`config.mk`:
```
export PLATFORM = ihp-sg13g2
export DESIGN_NAME = norm_iter
export DESIGN_NICKNAME = d
export VERILOG_FILES = /design/src/rtl/norm_iter.sv
export SDC_FILE = /design/constraint.sdc
export NUM_CORES = 1
export LEC_CHECK = 0
export BUFFER_PORTS_ARGS = -buffer_cell sg13g2_buf_1
export CORE_UTILIZATION = 34
export CTS_CLUSTER_SIZE = 6
export DETAILED_ROUTE_END_ITERATION = 6
export SLEW_MARGIN = 20
export SYNTH_ARGS = -nofsm -noshare
export SYNTH_HDL_FRONTEND = slang
export SYNTH_SLANG_ARGS = --single-unit
```
`constraint.sdc`:
```
create_clock -name clk -period 3.01 [get_ports clk]
set_input_delay 0.4515 -clock clk [delete_from_list [all_inputs] [get_ports clk]]
set_output_delay 0.4515 -clock clk [all_outputs]
set_load 0.02 [all_outputs]
```
`src/rtl/norm_iter.sv`:
```
// Iterative post-adder normaliser: corrects a one-bit carry overflow with a single
// right shift, or removes leading zeros one bit per cycle, with a valid/ready handshake.
module norm_iter #(
  parameter int MANT_W = 11,
  parameter int EXP_W  = 10
) (
  input  logic              clk,
  input  logic              rst,
  input  logic              in_valid,
  output logic              in_ready,
  input  logic [MANT_W-1:0] mantissa_i,
  input  logic [EXP_W-1:0]  exponent_i,
  output logic              out_valid,
  input  logic              out_ready,
  output logic [MANT_W-1:0] mantissa,
  output logic [EXP_W-1:0]  exponent,
  output logic              zero,
  output logic              ovf,
  output logic              uf
);

  typedef enum logic [1:0] {
    ST_IDLE = 2'd0,
    ST_NORM = 2'd1,
    ST_DONE = 2'd2
  } state_t;

  localparam logic [EXP_W-1:0]  EXP_MAX    = {EXP_W{1'b1}};
  localparam logic [EXP_W-1:0]  EXP_MAX_M1 = {{(EXP_W-1){1'b1}}, 1'b0};
  localparam logic [EXP_W-1:0]  EXP_ONE    = {{(EXP_W-1){1'b0}}, 1'b1};
  localparam logic [EXP_W-1:0]  EXP_ZERO   = {EXP_W{1'b0}};
  localparam logic [MANT_W-1:0] MANT_ZERO  = {MANT_W{1'b0}};

  state_t             state_q, state_d;
  logic [MANT_W-1:0]  m_q, m_d;
  logic [EXP_W-1:0]   e_q, e_d;
  logic [MANT_W-1:0]  mantissa_q, mantissa_d;
  logic [EXP_W-1:0]   exponent_q, exponent_d;
  logic               zero_q, zero_d;
  logic               ovf_q, ovf_d;
  logic               uf_q, uf_d;
  logic               in_ready_q, in_ready_d;
  logic               out_valid_q, out_valid_d;

  // Next-state, working-register and result computation.
  always_comb begin
    state_d     = state_q;
    m_d         = m_q;
    e_d         = e_q;
    mantissa_d  = mantissa_q;
    exponent_d  = exponent_q;
    zero_d      = zero_q;
    ovf_d       = ovf_q;
    uf_d        = uf_q;
    out_valid_d = 1'b0;

    case (state_q)
      ST_IDLE: begin
        if (in_valid) begin
          m_d     = mantissa_i;
          e_d     = exponent_i;
          zero_d  = 1'b0;
          ovf_d   = 1'b0;
          uf_d    = 1'b0;
          state_d = ST_NORM;
        end else begin
          state_d = ST_IDLE;
        end
      end

      ST_NORM: begin
        if (m_q == MANT_ZERO) begin
          mantissa_d = MANT_ZERO;
          exponent_d = EXP_ZERO;
          zero_d     = 1'b1;
          state_d    = ST_DONE;
        end else if (m_q[MANT_W-1] && (e_q >= EXP_MAX_M1)) begin
          // Incrementing would reach or pass EXP_MAX: saturate instead of wrapping.
          mantissa_d = MANT_ZERO;
          exponent_d = EXP_MAX;
          ovf_d      = 1'b1;
          state_d    = ST_DONE;
        end else if (m_q[MANT_W-1]) begin
          mantissa_d = m_q >> 1;
          exponent_d = e_q + EXP_ONE;
          state_d    = ST_DONE;
        end else if (m_q[MANT_W-2]) begin
          mantissa_d = m_q;
          exponent_d = e_q;
          state_d    = ST_DONE;
        end else if (e_q == EXP_ZERO) begin
          mantissa_d = m_q;
          exponent_d = EXP_ZERO;
          uf_d       = 1'b1;
          state_d    = ST_DONE;
        end else begin
          m_d     = m_q << 1;
          e_d     = e_q - EXP_ONE;
          state_d = ST_NORM;
        end
      end

      ST_DONE: begin
        // out_valid lags entry into DONE by one cycle; the result is retired only
        // once it has actually been presented.
        if (out_valid_q && out_ready) begin
          state_d     = ST_IDLE;
          out_valid_d = 1'b0;
        end else begin
          state_d     = ST_DONE;
          out_valid_d = 1'b1;
        end
      end

      default: begin
        state_d     = ST_IDLE;
        out_valid_d = 1'b0;
      end
    endcase

    in_ready_d = (state_d == ST_IDLE);
  end

  // State, working and output registers.
  always_ff @(posedge clk or posedge rst) begin
    if (rst) begin
      state_q     <= ST_IDLE;
      m_q         <= MANT_ZERO;
      e_q         <= EXP_ZERO;
      mantissa_q  <= MANT_ZERO;
      exponent_q  <= EXP_ZERO;
      zero_q      <= 1'b0;
      ovf_q       <= 1'b0;
      uf_q        <= 1'b0;
      in_ready_q  <= 1'b1;
      out_valid_q <= 1'b0;
    end else begin
      state_q     <= state_d;
      m_q         <= m_d;
      e_q         <= e_d;
      mantissa_q  <= mantissa_d;
      exponent_q  <= exponent_d;
      zero_q      <= zero_d;
      ovf_q       <= ovf_d;
      uf_q        <= uf_d;
      in_ready_q  <= in_ready_d;
      out_valid_q <= out_valid_d;
    end
  end

  assign in_ready  = in_ready_q;
  assign out_valid = out_valid_q;
  assign mantissa  = mantissa_q;
  assign exponent  = exponent_q;
  assign zero      = zero_q;
  assign ovf       = ovf_q;
  assign uf        = uf_q;

endmodule
```
==> results of run 1 <==
## stage by stage
| stage | power [mW] | cells |
|---|---|---|
| global route | 2.87 | 378 |
| global placement | 2.44 | 369 |
| floorplan | 2.22 | 317 |
| detailed placement | 2.45 | 369 |
| finish | 2.69 | 378 |
| CTS | 2.70 | 378 |
## worst reg2reg max path, stage by stage (launching register included)
cell      delay (ns)
dfrbpq_1        0.23
nor4_1          0.18
nand3_1         0.34
nand3_1         0.30
and2_1          0.25
buf_1           0.22
o21ai_1         0.10
## flip-flops by register name, summed over array words and instances (netlist names)
register,flops
mantissa,10
state_q,2
uf,1
ovf,1
zero,1
out_valid,1
e_q,10
in_ready,1
m_q,11
exponent,10
## synth_stat cells (8+ instances only)
cell	instances
dfrbpq_1	48
o21ai_1	40
inv_1	27
nor3_1	19
a22oi_1	18
buf_1	17
nand2_1	15
a21oi_1	14
mux2_1	14
nand3_1	13
nor2_1	13
nand3b_1	10
a21o_1	8
a21oi_2	8
## where the power goes
part	internal, mW	switching, mW	total [mW]
logic	0.414	0.626	1.04
registers	1.25	0.144	1.40
clock network	0.110	0.140	0.250
## per-layer routing
layer,up-vias,share of wire
Metal5,-,0
Metal4,0,0.019
Metal3,41,0.51
Metal2,1115,0.47
Metal1,1265,-
## cell type report
cell class / count / area share
multi-input cells: 213 / 0.408
flip-flops and latches: 48 / 0.432
inverters: 28 / 0.0290
clock buffers: 9 / 0.0240
repair buffers: 79 / 0.105
tie cells: 1 / 0.00133
## how the worst max path moves through the flow
stage	start	to	cells past startpoint
final	m_q[1]$_DFFE_PP0P_	mantissa[2]$_DFFE_PP0P_	6
after detailed placement	m_q[1]$_DFFE_PP0P_	mantissa[2]$_DFFE_PP0P_	6
after global placement	e_q[3]$_DFFE_PP0P_	mantissa[1]$_DFFE_PP0P_	6
after floorplan	rst	e_q[0]$_DFFE_PP0P_	1
after global routing	m_q[1]$_DFFE_PP0P_	mantissa[2]$_DFFE_PP0P_	6
after CTS	m_q[1]$_DFFE_PP0P_	mantissa[2]$_DFFE_PP0P_	6
## cells by family after synthesis
family,count (synthesis)
simple gates,106
compound gates,92
buf+inv,55
flops,48
mux,14
xor+xnor,1
other cells,1
## placed cells by master (no fill, tap or decap), types with 4 or more instances in the layout
cell type | synthesis | routed
a21o_1 | 8 | 8
a221oi_1 | 4 | 4
a22oi_1 | 18 | 18
nor3_1 | 19 | 19
nand2b_1 | 5 | 5
mux2_1 | 14 | 14
buf_1 | 17 | 79
nand4_1 | 4 | 4
and2_1 | 7 | 7
nor2b_1 | 5 | 5
nand3b_1 | 10 | 10
dfrbpq_1 | 48 | 48
nor2_1 | 13 | 13
a21oi_2 | 8 | 8
a21oi_1 | 14 | 14
nand3_1 | 13 | 13
buf_4 | 5 | 9
nand2_1 | 15 | 15
o21ai_1 | 40 | 40
or2_1 | 5 | 5
inv_1 | 27 | 27
==> impl_metrics.yaml, run 1 <==
floorplanning:
  rows: 31
  die_h_um: 157
  core_region_area_sq_um: 14200
  initial_core_util: 0.355
  pin_count: 51
  die_area_sq_um: 24600
  tapCellCount: 0
  die_x_um: 157
synthesis:
  synth_top_area_share: 0.465
  synthCells: 317
  synthSimpleGateAreaFrac: 0.196
  syn-cell-area_sq_um: 5060
  synth_compound_area_frac: 0.190
  ys_seq_area_frac: 0.465
  synth_comb_area_leader: "simple AND/OR/NAND/NOR gates"
  synth-seq-cells: 48
  synth_area_leaders: "dfrbpq_1 (47%), o21ai_1 (7.2%), mux2_1 (5.0%)"
  muxShareOfSynthArea: 0.0502
  yosys_warnings: 1
  ys_types: 34
  avgSynthCellArea_sq_um: 16.0
  syn_nets: 342
  yosys.area.top_type: "dfrbpq_1"
  synth_xor_area_frac: 0.00287
  ys.flop_type: "dfrbpq_1"
layout:
  nets: 405
  multiInputGateArea_sq_um: 2220
  design_area_sq_um: 5440
  diodes: 0
  final_util: 0.382
  area_growth_pct: 7.57
  fill_cells: 932
  drive_gt1_frac: 0.0529
  regArea_sq_um: 2350
worst_hold_path:
  holdPathEnd: "exponent[5]$_DFFE_PP0P_"
  holdPathStages: 2
  min_path_type: "flip-flop to flip-flop"
  hold_start: "exponent[5]$_DFFE_PP0P_"
worst_setup_path:
  r2r_start: "m_q[1]$_DFFE_PP0P_"
  path_buf_inv: 1
  critPathCaptureType: "flip-flop"
  worstPathRequired_ns: 3.12
  rr_worst_depth: 6
  crit_fanout: 8
  cp_slowest_stage_delay_ns: 0.34
  crit_chain: "nor4_1, nand3_1, nand3_1, and2_1, buf_1, o21ai_1"
  reg2reg_to: "mantissa[2]$_DFFE_PP0P_"
  path_common_cell: "nand3_1"
  cp_top_family: "simple AND/OR/NAND/NOR gates"
  critical_path_class: "flip-flop to flip-flop"
  critPathSlowestCell: "nand3_1"
  arrival_ns: 1.84
  rrSetupSlack_ns: 1.28
  start_kind: "flip-flop"
timing:
  timing.final.max_slew_violations: 0
  finalSetupViolations: 0
  worst_pin_slew_ns: 0.395
  period_needed_ns: 1.73
  setup_tns_ns: 0
  hold_viol: 0
  timing.hold.ws_ns: 0.295
  fmax_mhz: 577
  drv_fanout: 0
  slew_headroom: 0.843
  clock_skew_ns: 0.0107
  grt_setup_unrepaired: "no"
  fin_crit_sh: 0.576
  fin_ws_ns: 1.28
global_routing:
  grt_pass1_wl_mm: 15.8
  groute.usage.overall: 0.0576
  use_metal3: 0.102
  antenna_found_initial: 0
  grt.metal4_usage: 0.00167
  top_usage_layer: "Metal2"
  metal2_usage: 0.130
  grt_max_degree: 9
  grt_pass1_vias: 2511
  grt_overflow: 0
power_and_ir_drop:
  p_leak_nw: 566
  powerDensity_nw_per_um2: 494
  ir_drop_uv: 4460
routing:
  drt_wl_total_mm: 10.1
  wl_metal2_mm: 4.77
  drt_iter0_drc: 76
  ant_nets: 0
  wl_metal3_mm: 5.13
  dr_wl_metal4_um: 195
  dr.pass1.iters: 4
  drc: 0
  viasPerCell: 6.40
  wl_per_cell_um: 26.7
  vias: 2421
placed_design:
  hpwl_mm: 7.88
  place_congestion: 0.492
  postPlaceCellArea_sq_um: 5310
  post-place-ws_ns: 1.29
  port_buffers: 49
clock_tree:
  cts_buffer_depth: 2
  clock-sinks: 48
  clkTransAtPathRegs_ns: 0.05
  cts_setup_buffers: 0
  clk_latency_ns: 0.24
  h-tree-depth: 3
  ctsResizeCount: 0
  cts_root_buf: "buf_4"
  cts_tree: "built"
  cts_buffers: 9
  hold_buffers: 0
outcome:
  outcome: "finished clean"
flow_run:
  max-cap-violations: 0
Note: power is estimated with default switching activity, not from simulation.
==> inputs of run 2 (changes only) <==
Clock period 3.01 ns to 1.65 ns, I/O delays scaled along.
==> run 2 against run 1 <==
Sequential power is 83% higher. Total power is 83% higher. Hold slack worse by 0.12 ns. Global-route usage hardly changed. Cell count is 1.3% higher. Critical endpoint is now mantissa[1]$_DFFE_PP0P_.
==> impl_metrics.yaml, run 2 (synthesized netlist as in run 1, its figures left out) <==
power_and_ir_drop:
  power.share.sequential: 0.520
  power_frac_comb: 0.389
  powerDensity_nw_per_um2: 898
  swShare: 0.339
  switchingPower_mw: 1.67
  ir_drop_uv: 10500
  p_int_mw: 3.25
  p_leak_nw: 564
  pwr-share-clk: 0.091
timing:
  grt_setup_unrepaired: "no"
  fmax_mhz: 663
  timing.final.max_slew_violations: 0
  setup_tns_ns: 0
  clock_skew_ns: 0.00656
  slew_headroom: 0.888
  drv_fanout: 0
  finalSetupViolations: 0
  period_needed_ns: 1.51
  fin_crit_sh: 0.914
  worst_pin_slew_ns: 0.281
  hold_viol: 0
worst_setup_path:
  worstPathRequired_ns: 1.76
  start_kind: "flip-flop"
  arrival_ns: 1.62
  rrSetupSlack_ns: 0.14
  crit_fanout: 8
  critical_path_class: "flip-flop to flip-flop"
  critPathCaptureType: "flip-flop"
routing:
  viasPerCell: 6.46
  vias: 2475
  ant_nets: 0
  drt_wl_total_mm: 10.3
  wl_metal2_mm: 4.81
  wl_per_cell_um: 26.8
  drt_iter0_drc: 113
  wl_metal3_mm: 5.28
  dr_wl_metal4_um: 195
  drc: 0
  top_layer: "Metal4"
  dr.pass1.iters: 4
floorplanning:
  rows: 31
  core_region_area_sq_um: 14200
  die_area_sq_um: 24600
  tapCellCount: 0
  die_x_um: 157
  initial_core_util: 0.355
  die_h_um: 157
  pin_count: 51
clock_tree:
  clkTransAtPathRegs_ns: 0.05
  ctsResizeCount: 0
  cts_tree: "built"
  cts_buffers: 9
  h-tree-depth: 3
  cts_root_buf: "buf_4"
  hold_buffers: 0
  cts_buffer_depth: 2
  cts_setup_buffers: 0
  clk_latency_ns: 0.23
  clock-sinks: 48
layout:
  drive_gt1_frac: 0.0653
  final_common_cell: "buf_1"
  fin_cells: 383
  nets: 410
  final_cell_mix: "buf_1 (79), dfrbpq_1 (48), o21ai_1 (40), inv_1 (27), nor3_1 (19)"
  area_growth_pct: 8.47
  regMostFlops: "m_q"
  diodes: 0
  largest_reg_flops: 11
placed_design:
  port_buffers: 49
  hpwl_mm: 8.15
  place_inst: 374
  place_congestion: 0.491
global_routing:
  antenna_found_initial: 0
  grt_pass1_vias: 2608
  groute.usage.overall: 0.0578
  grt_overflow: 0
  grt_pass1_wl_mm: 16.0
  grt_max_degree: 9
flow_run:
  max-cap-violations: 0
outcome:
  outcome: "finished clean"
worst_hold_path:
  min_path_type: "input port to flip-flop"
-- run 2: cell count changes in the layout (fill, tap and decap cells not counted) --
cell / delta
buf_2: +5
-- run 2: stage by stage --
step	total power, mW	hold WS (ns)	setup slack, ns	utilization	area [sq um]
final	4.92	0.175	0.142	0.385	5480
after global routing	5.26	0.152	0.0165	0.385	5480
after CTS	4.94	0.162	0.152	0.385	5480
after detailed placement	4.50	0.289	0.163	0.376	5350
after global placement	4.47	0.289	0.223	0.376	5350
after floorplan	4.05	0.292	0.300	-	5060
-- run 2: final cells by class --
type	count	area, sq um
Multi-Input combinational cell	213	2220
Fill cell	936	8750
Timing Repair Buffer	84	619
Clock buffer	9	131
Sequential cell	48	2350
Inverter	28	158
Tie cell	1	7.26
-- run 2: worst paths after layout --
check	startpoint	to	cells past startpoint
max	e_q[3]$_DFFE_PP0P_	mantissa[1]$_DFFE_PP0P_	6
min	mantissa_i[9]	m_q[9]$_DFFE_PP0P_	3
max reg2reg	e_q[3]$_DFFE_PP0P_	mantissa[1]$_DFFE_PP0P_	6
min reg2reg	mantissa[2]$_DFFE_PP0P_	mantissa[2]$_DFFE_PP0P_	2
max in group asynchronous	rst	exponent[6]$_DFFE_PP0P_	4
min in group asynchronous	rst	m_q[0]$_DFFE_PP0P_	2
-- run 2: routing by layer --
layer	vias to the layer above	GRT usage
Metal1	1279	-
Metal2	1150	0.127
Metal3	46	0.106
Metal4	0	0
Metal5	-	0
-- run 2: critical path, stage by stage (launching register included) --
cell	delay, ns
dfrbpq_1	0.24
or4_1	0.27
or4_1	0.29
nand3_1	0.08
and2_1	0.21
buf_1	0.21
o21ai_1	0.09
-- run 2: power by group through the flow --
stage / registers (mW) / logic (mW) / clock network, mW
after floorplan: 2.64 / 1.41 / 0
after global placement: 2.57 / 1.90 / 0
after detailed placement: 2.58 / 1.91 / 0
after CTS: 2.57 / 1.92 / 0.458
after global routing: 2.62 / 2.14 / 0.499
final: 2.56 / 1.91 / 0.450
==> inputs of run 3 (changes only) <==
Settings changed: ABC_AREA set to 1, MAX_ROUTING_LAYER set to Metal4.
==> run 3 against run 2 <==
Synthesized cell count is 15% higher. Die area is 2.9% lower. Clock power is 3% lower. Total power is 5.2% lower.
==> impl_metrics.yaml, run 3 <==
synthesis:
  synthCells: 363
  yosys_warnings: 1
  synth_top_area_share: 0.483
  yosys.area.top_type: "dfrbpq_1"
  ys.flop_type: "dfrbpq_1"
  yosysMostFrequentCell: "nand2_1"
  netlist_top_cells_count: "nand2_1 (93), dfrbpq_1 (48), inv_1 (46), o21ai_1 (44), nor2_1 (34)"
  avgSynthCellArea_sq_um: 13.4
  syn_nets: 388
  synth-seq-cells: 48
  ys_seq_area_frac: 0.483
  synth_area_leaders: "dfrbpq_1 (48%), nand2_1 (14%), o21ai_1 (8.2%)"
  syn-cell-area_sq_um: 4870
  ys_types: 23
clock_tree:
  h-tree-depth: 3
  cts_root_buf: "buf_4"
  hold_buffers: 0
  clk_latency_ns: 0.23
  clock-sinks: 48
  cts_buffers: 9
  clkTransAtPathRegs_ns: 0.05
  cts_buffer_depth: 2
  cts_tree: "built"
routing:
  viasPerCell: 5.64
  wl_per_cell_um: 21.1
  ant_nets: 0
  drt_iter0_drc: 153
  dr.pass1.iters: 4
  vias: 2532
  drc: 0
  wl_metal2_mm: 4.90
  wl_metal3_mm: 4.30
  dr_wl_metal4_um: 278
  drt_wl_total_mm: 9.48
flow_run:
  max-cap-violations: 0
floorplanning:
  rows: 31
  pin_count: 51
  initial_core_util: 0.349
  die_x_um: 155
  tapCellCount: 0
  die_area_sq_um: 23900
  core_region_area_sq_um: 13900
  die_h_um: 155
power_and_ir_drop:
  total_power_mw: 4.67
  powerDensity_nw_per_um2: 839
  switchingPower_mw: 1.53
  ir_drop_uv: 10900
  p_leak_nw: 537
  power_frac_comb: 0.368
  pwr-share-clk: 0.094
  power.share.sequential: 0.539
  swShare: 0.328
  p_int_mw: 3.13
layout:
  fin_cells: 449
  nets: 476
  regArea_sq_um: 2350
  multiInputGateArea_sq_um: 2080
  regMostFlops: "m_q"
  diodes: 0
  fill_cells: 920
  largest_reg_flops: 11
  drive_gt1_frac: 0.0557
  final_common_cell: "nand2_1"
  final_cell_mix: "nand2_1 (93), buf_1 (84), dfrbpq_1 (47), inv_1 (46), o21ai_1 (44)"
  area_growth_pct: 14.3
placed_design:
  hpwl_mm: 7.72
  post-place-ws_ns: 0.168
  place_congestion: 0.577
  place_inst: 436
  port_buffers: 49
worst_setup_path:
  critPathCaptureType: "flip-flop"
  start_kind: "flip-flop"
  critical_path_class: "flip-flop to flip-flop"
  worstPathRequired_ns: 1.75
  arrival_ns: 1.61
  rr_worst_depth: 8
  crit_fanout: 8
timing:
  drv_fanout: 0
  fmax_mhz: 662
  fin_ws_ns: 0.139
  fin_crit_sh: 0.916
  grt_setup_unrepaired: "no"
  slew_headroom: 0.905
  clock_skew_ns: 0.00366
  hold_viol: 0
  timing.hold.ws_ns: 0.201
  timing.final.max_slew_violations: 0
  finalSetupViolations: 0
  period_needed_ns: 1.51
  setup_tns_ns: 0
  worst_pin_slew_ns: 0.239
global_routing:
  grt_max_degree: 9
  grt_pass1_wl_mm: 15.5
  grt_pass1_vias: 2618
  grt_overflow: 0
  antenna_found_initial: 0
  groute.usage.overall: 0.0778
worst_hold_path:
  holdPathStages: 3
  min_path_type: "input port to flip-flop"
outcome:
  outcome: "finished clean"
## run 3: cells by family (layout without fill, tap and decap cells)
family / Yosys count / after routing / share of synthesized area
simple gates: 173 / 173 / 0.283
compound gates: 77 / 77 / 0.145
buf+inv: 64 / 150 / 0.0872
flops: 48 / 48 / 0.483
other cells: 1 / 1 / 0.00149
## run 3: worst max-delay path: stages (launching register included)
cell,delay [ns]
dfrbpq_2,0.22
nor2_2,0.10
nand4_1,0.18
nor3_2,0.19
nand4_1,0.19
a21o_1,0.19
buf_4,0.11
buf_2,0.11
o21ai_1,0.10
## run 3: routing by layer
| metal | track usage | vias to the layer above | part of all wire |
|---|---|---|---|
| Metal5 | - | - | 0 |
| Metal4 | 0 | 0 | 0.029 |
| Metal3 | 0.0879 | 43 | 0.45 |
| Metal2 | 0.142 | 1105 | 0.52 |
| Metal1 | - | 1384 | - |
## run 3: timing repair
action | CTS | global route
endpoints found under the setup margin | 0 | 5
resized for setup | 0 | 2
setup buffers | 0 | 4
## run 3: metrics by stage
stage	utilization	area (sq um)
floorplan	-	4870
global placement	0.387	5400
detailed placement	0.387	5400
CTS	0.397	5530
global route	0.399	5560
finish	0.399	5560
## run 3: cell type report
class | instances | area share
timing repair buffer | 94 | 0.131
multi-input combinational | 250 | 0.375
tie | 1 | 0.00130
inverter | 47 | 0.0463
clock buffer | 9 | 0.0235
sequential | 48 | 0.423
## run 3: power by group through the flow
stage          clock network (mW)  logic (mW)  registers [mW]
2_1_floorplan                   0        1.09            2.60
3_3_place_gp                    0        1.68            2.53
3_5_place_dp                    0        1.71            2.53
4_1_cts                     0.451        1.72            2.52
5_1_grt                     0.490        1.96            2.56
6_report                    0.437        1.72            2.51
## run 3: path summary, 6_finish.rpt
path,startpoint,end,slack (ns)
worst max-delay path,e_q[0]$_DFFE_PP0P_,mantissa[3]$_DFFE_PP0P_,0.14
worst min-delay path,mantissa_i[0],m_q[0]$_DFFE_PP0P_,0.20
worst max register to register,e_q[0]$_DFFE_PP0P_,mantissa[3]$_DFFE_PP0P_,0.14
worst min register to register,mantissa[9]$_DFFE_PP0P_,mantissa[9]$_DFFE_PP0P_,0.29
max in group asynchronous,rst,exponent[4]$_DFFE_PP0P_,0.88
min in group asynchronous,rst,state_q[0]$_DFF_PP0_,0.33
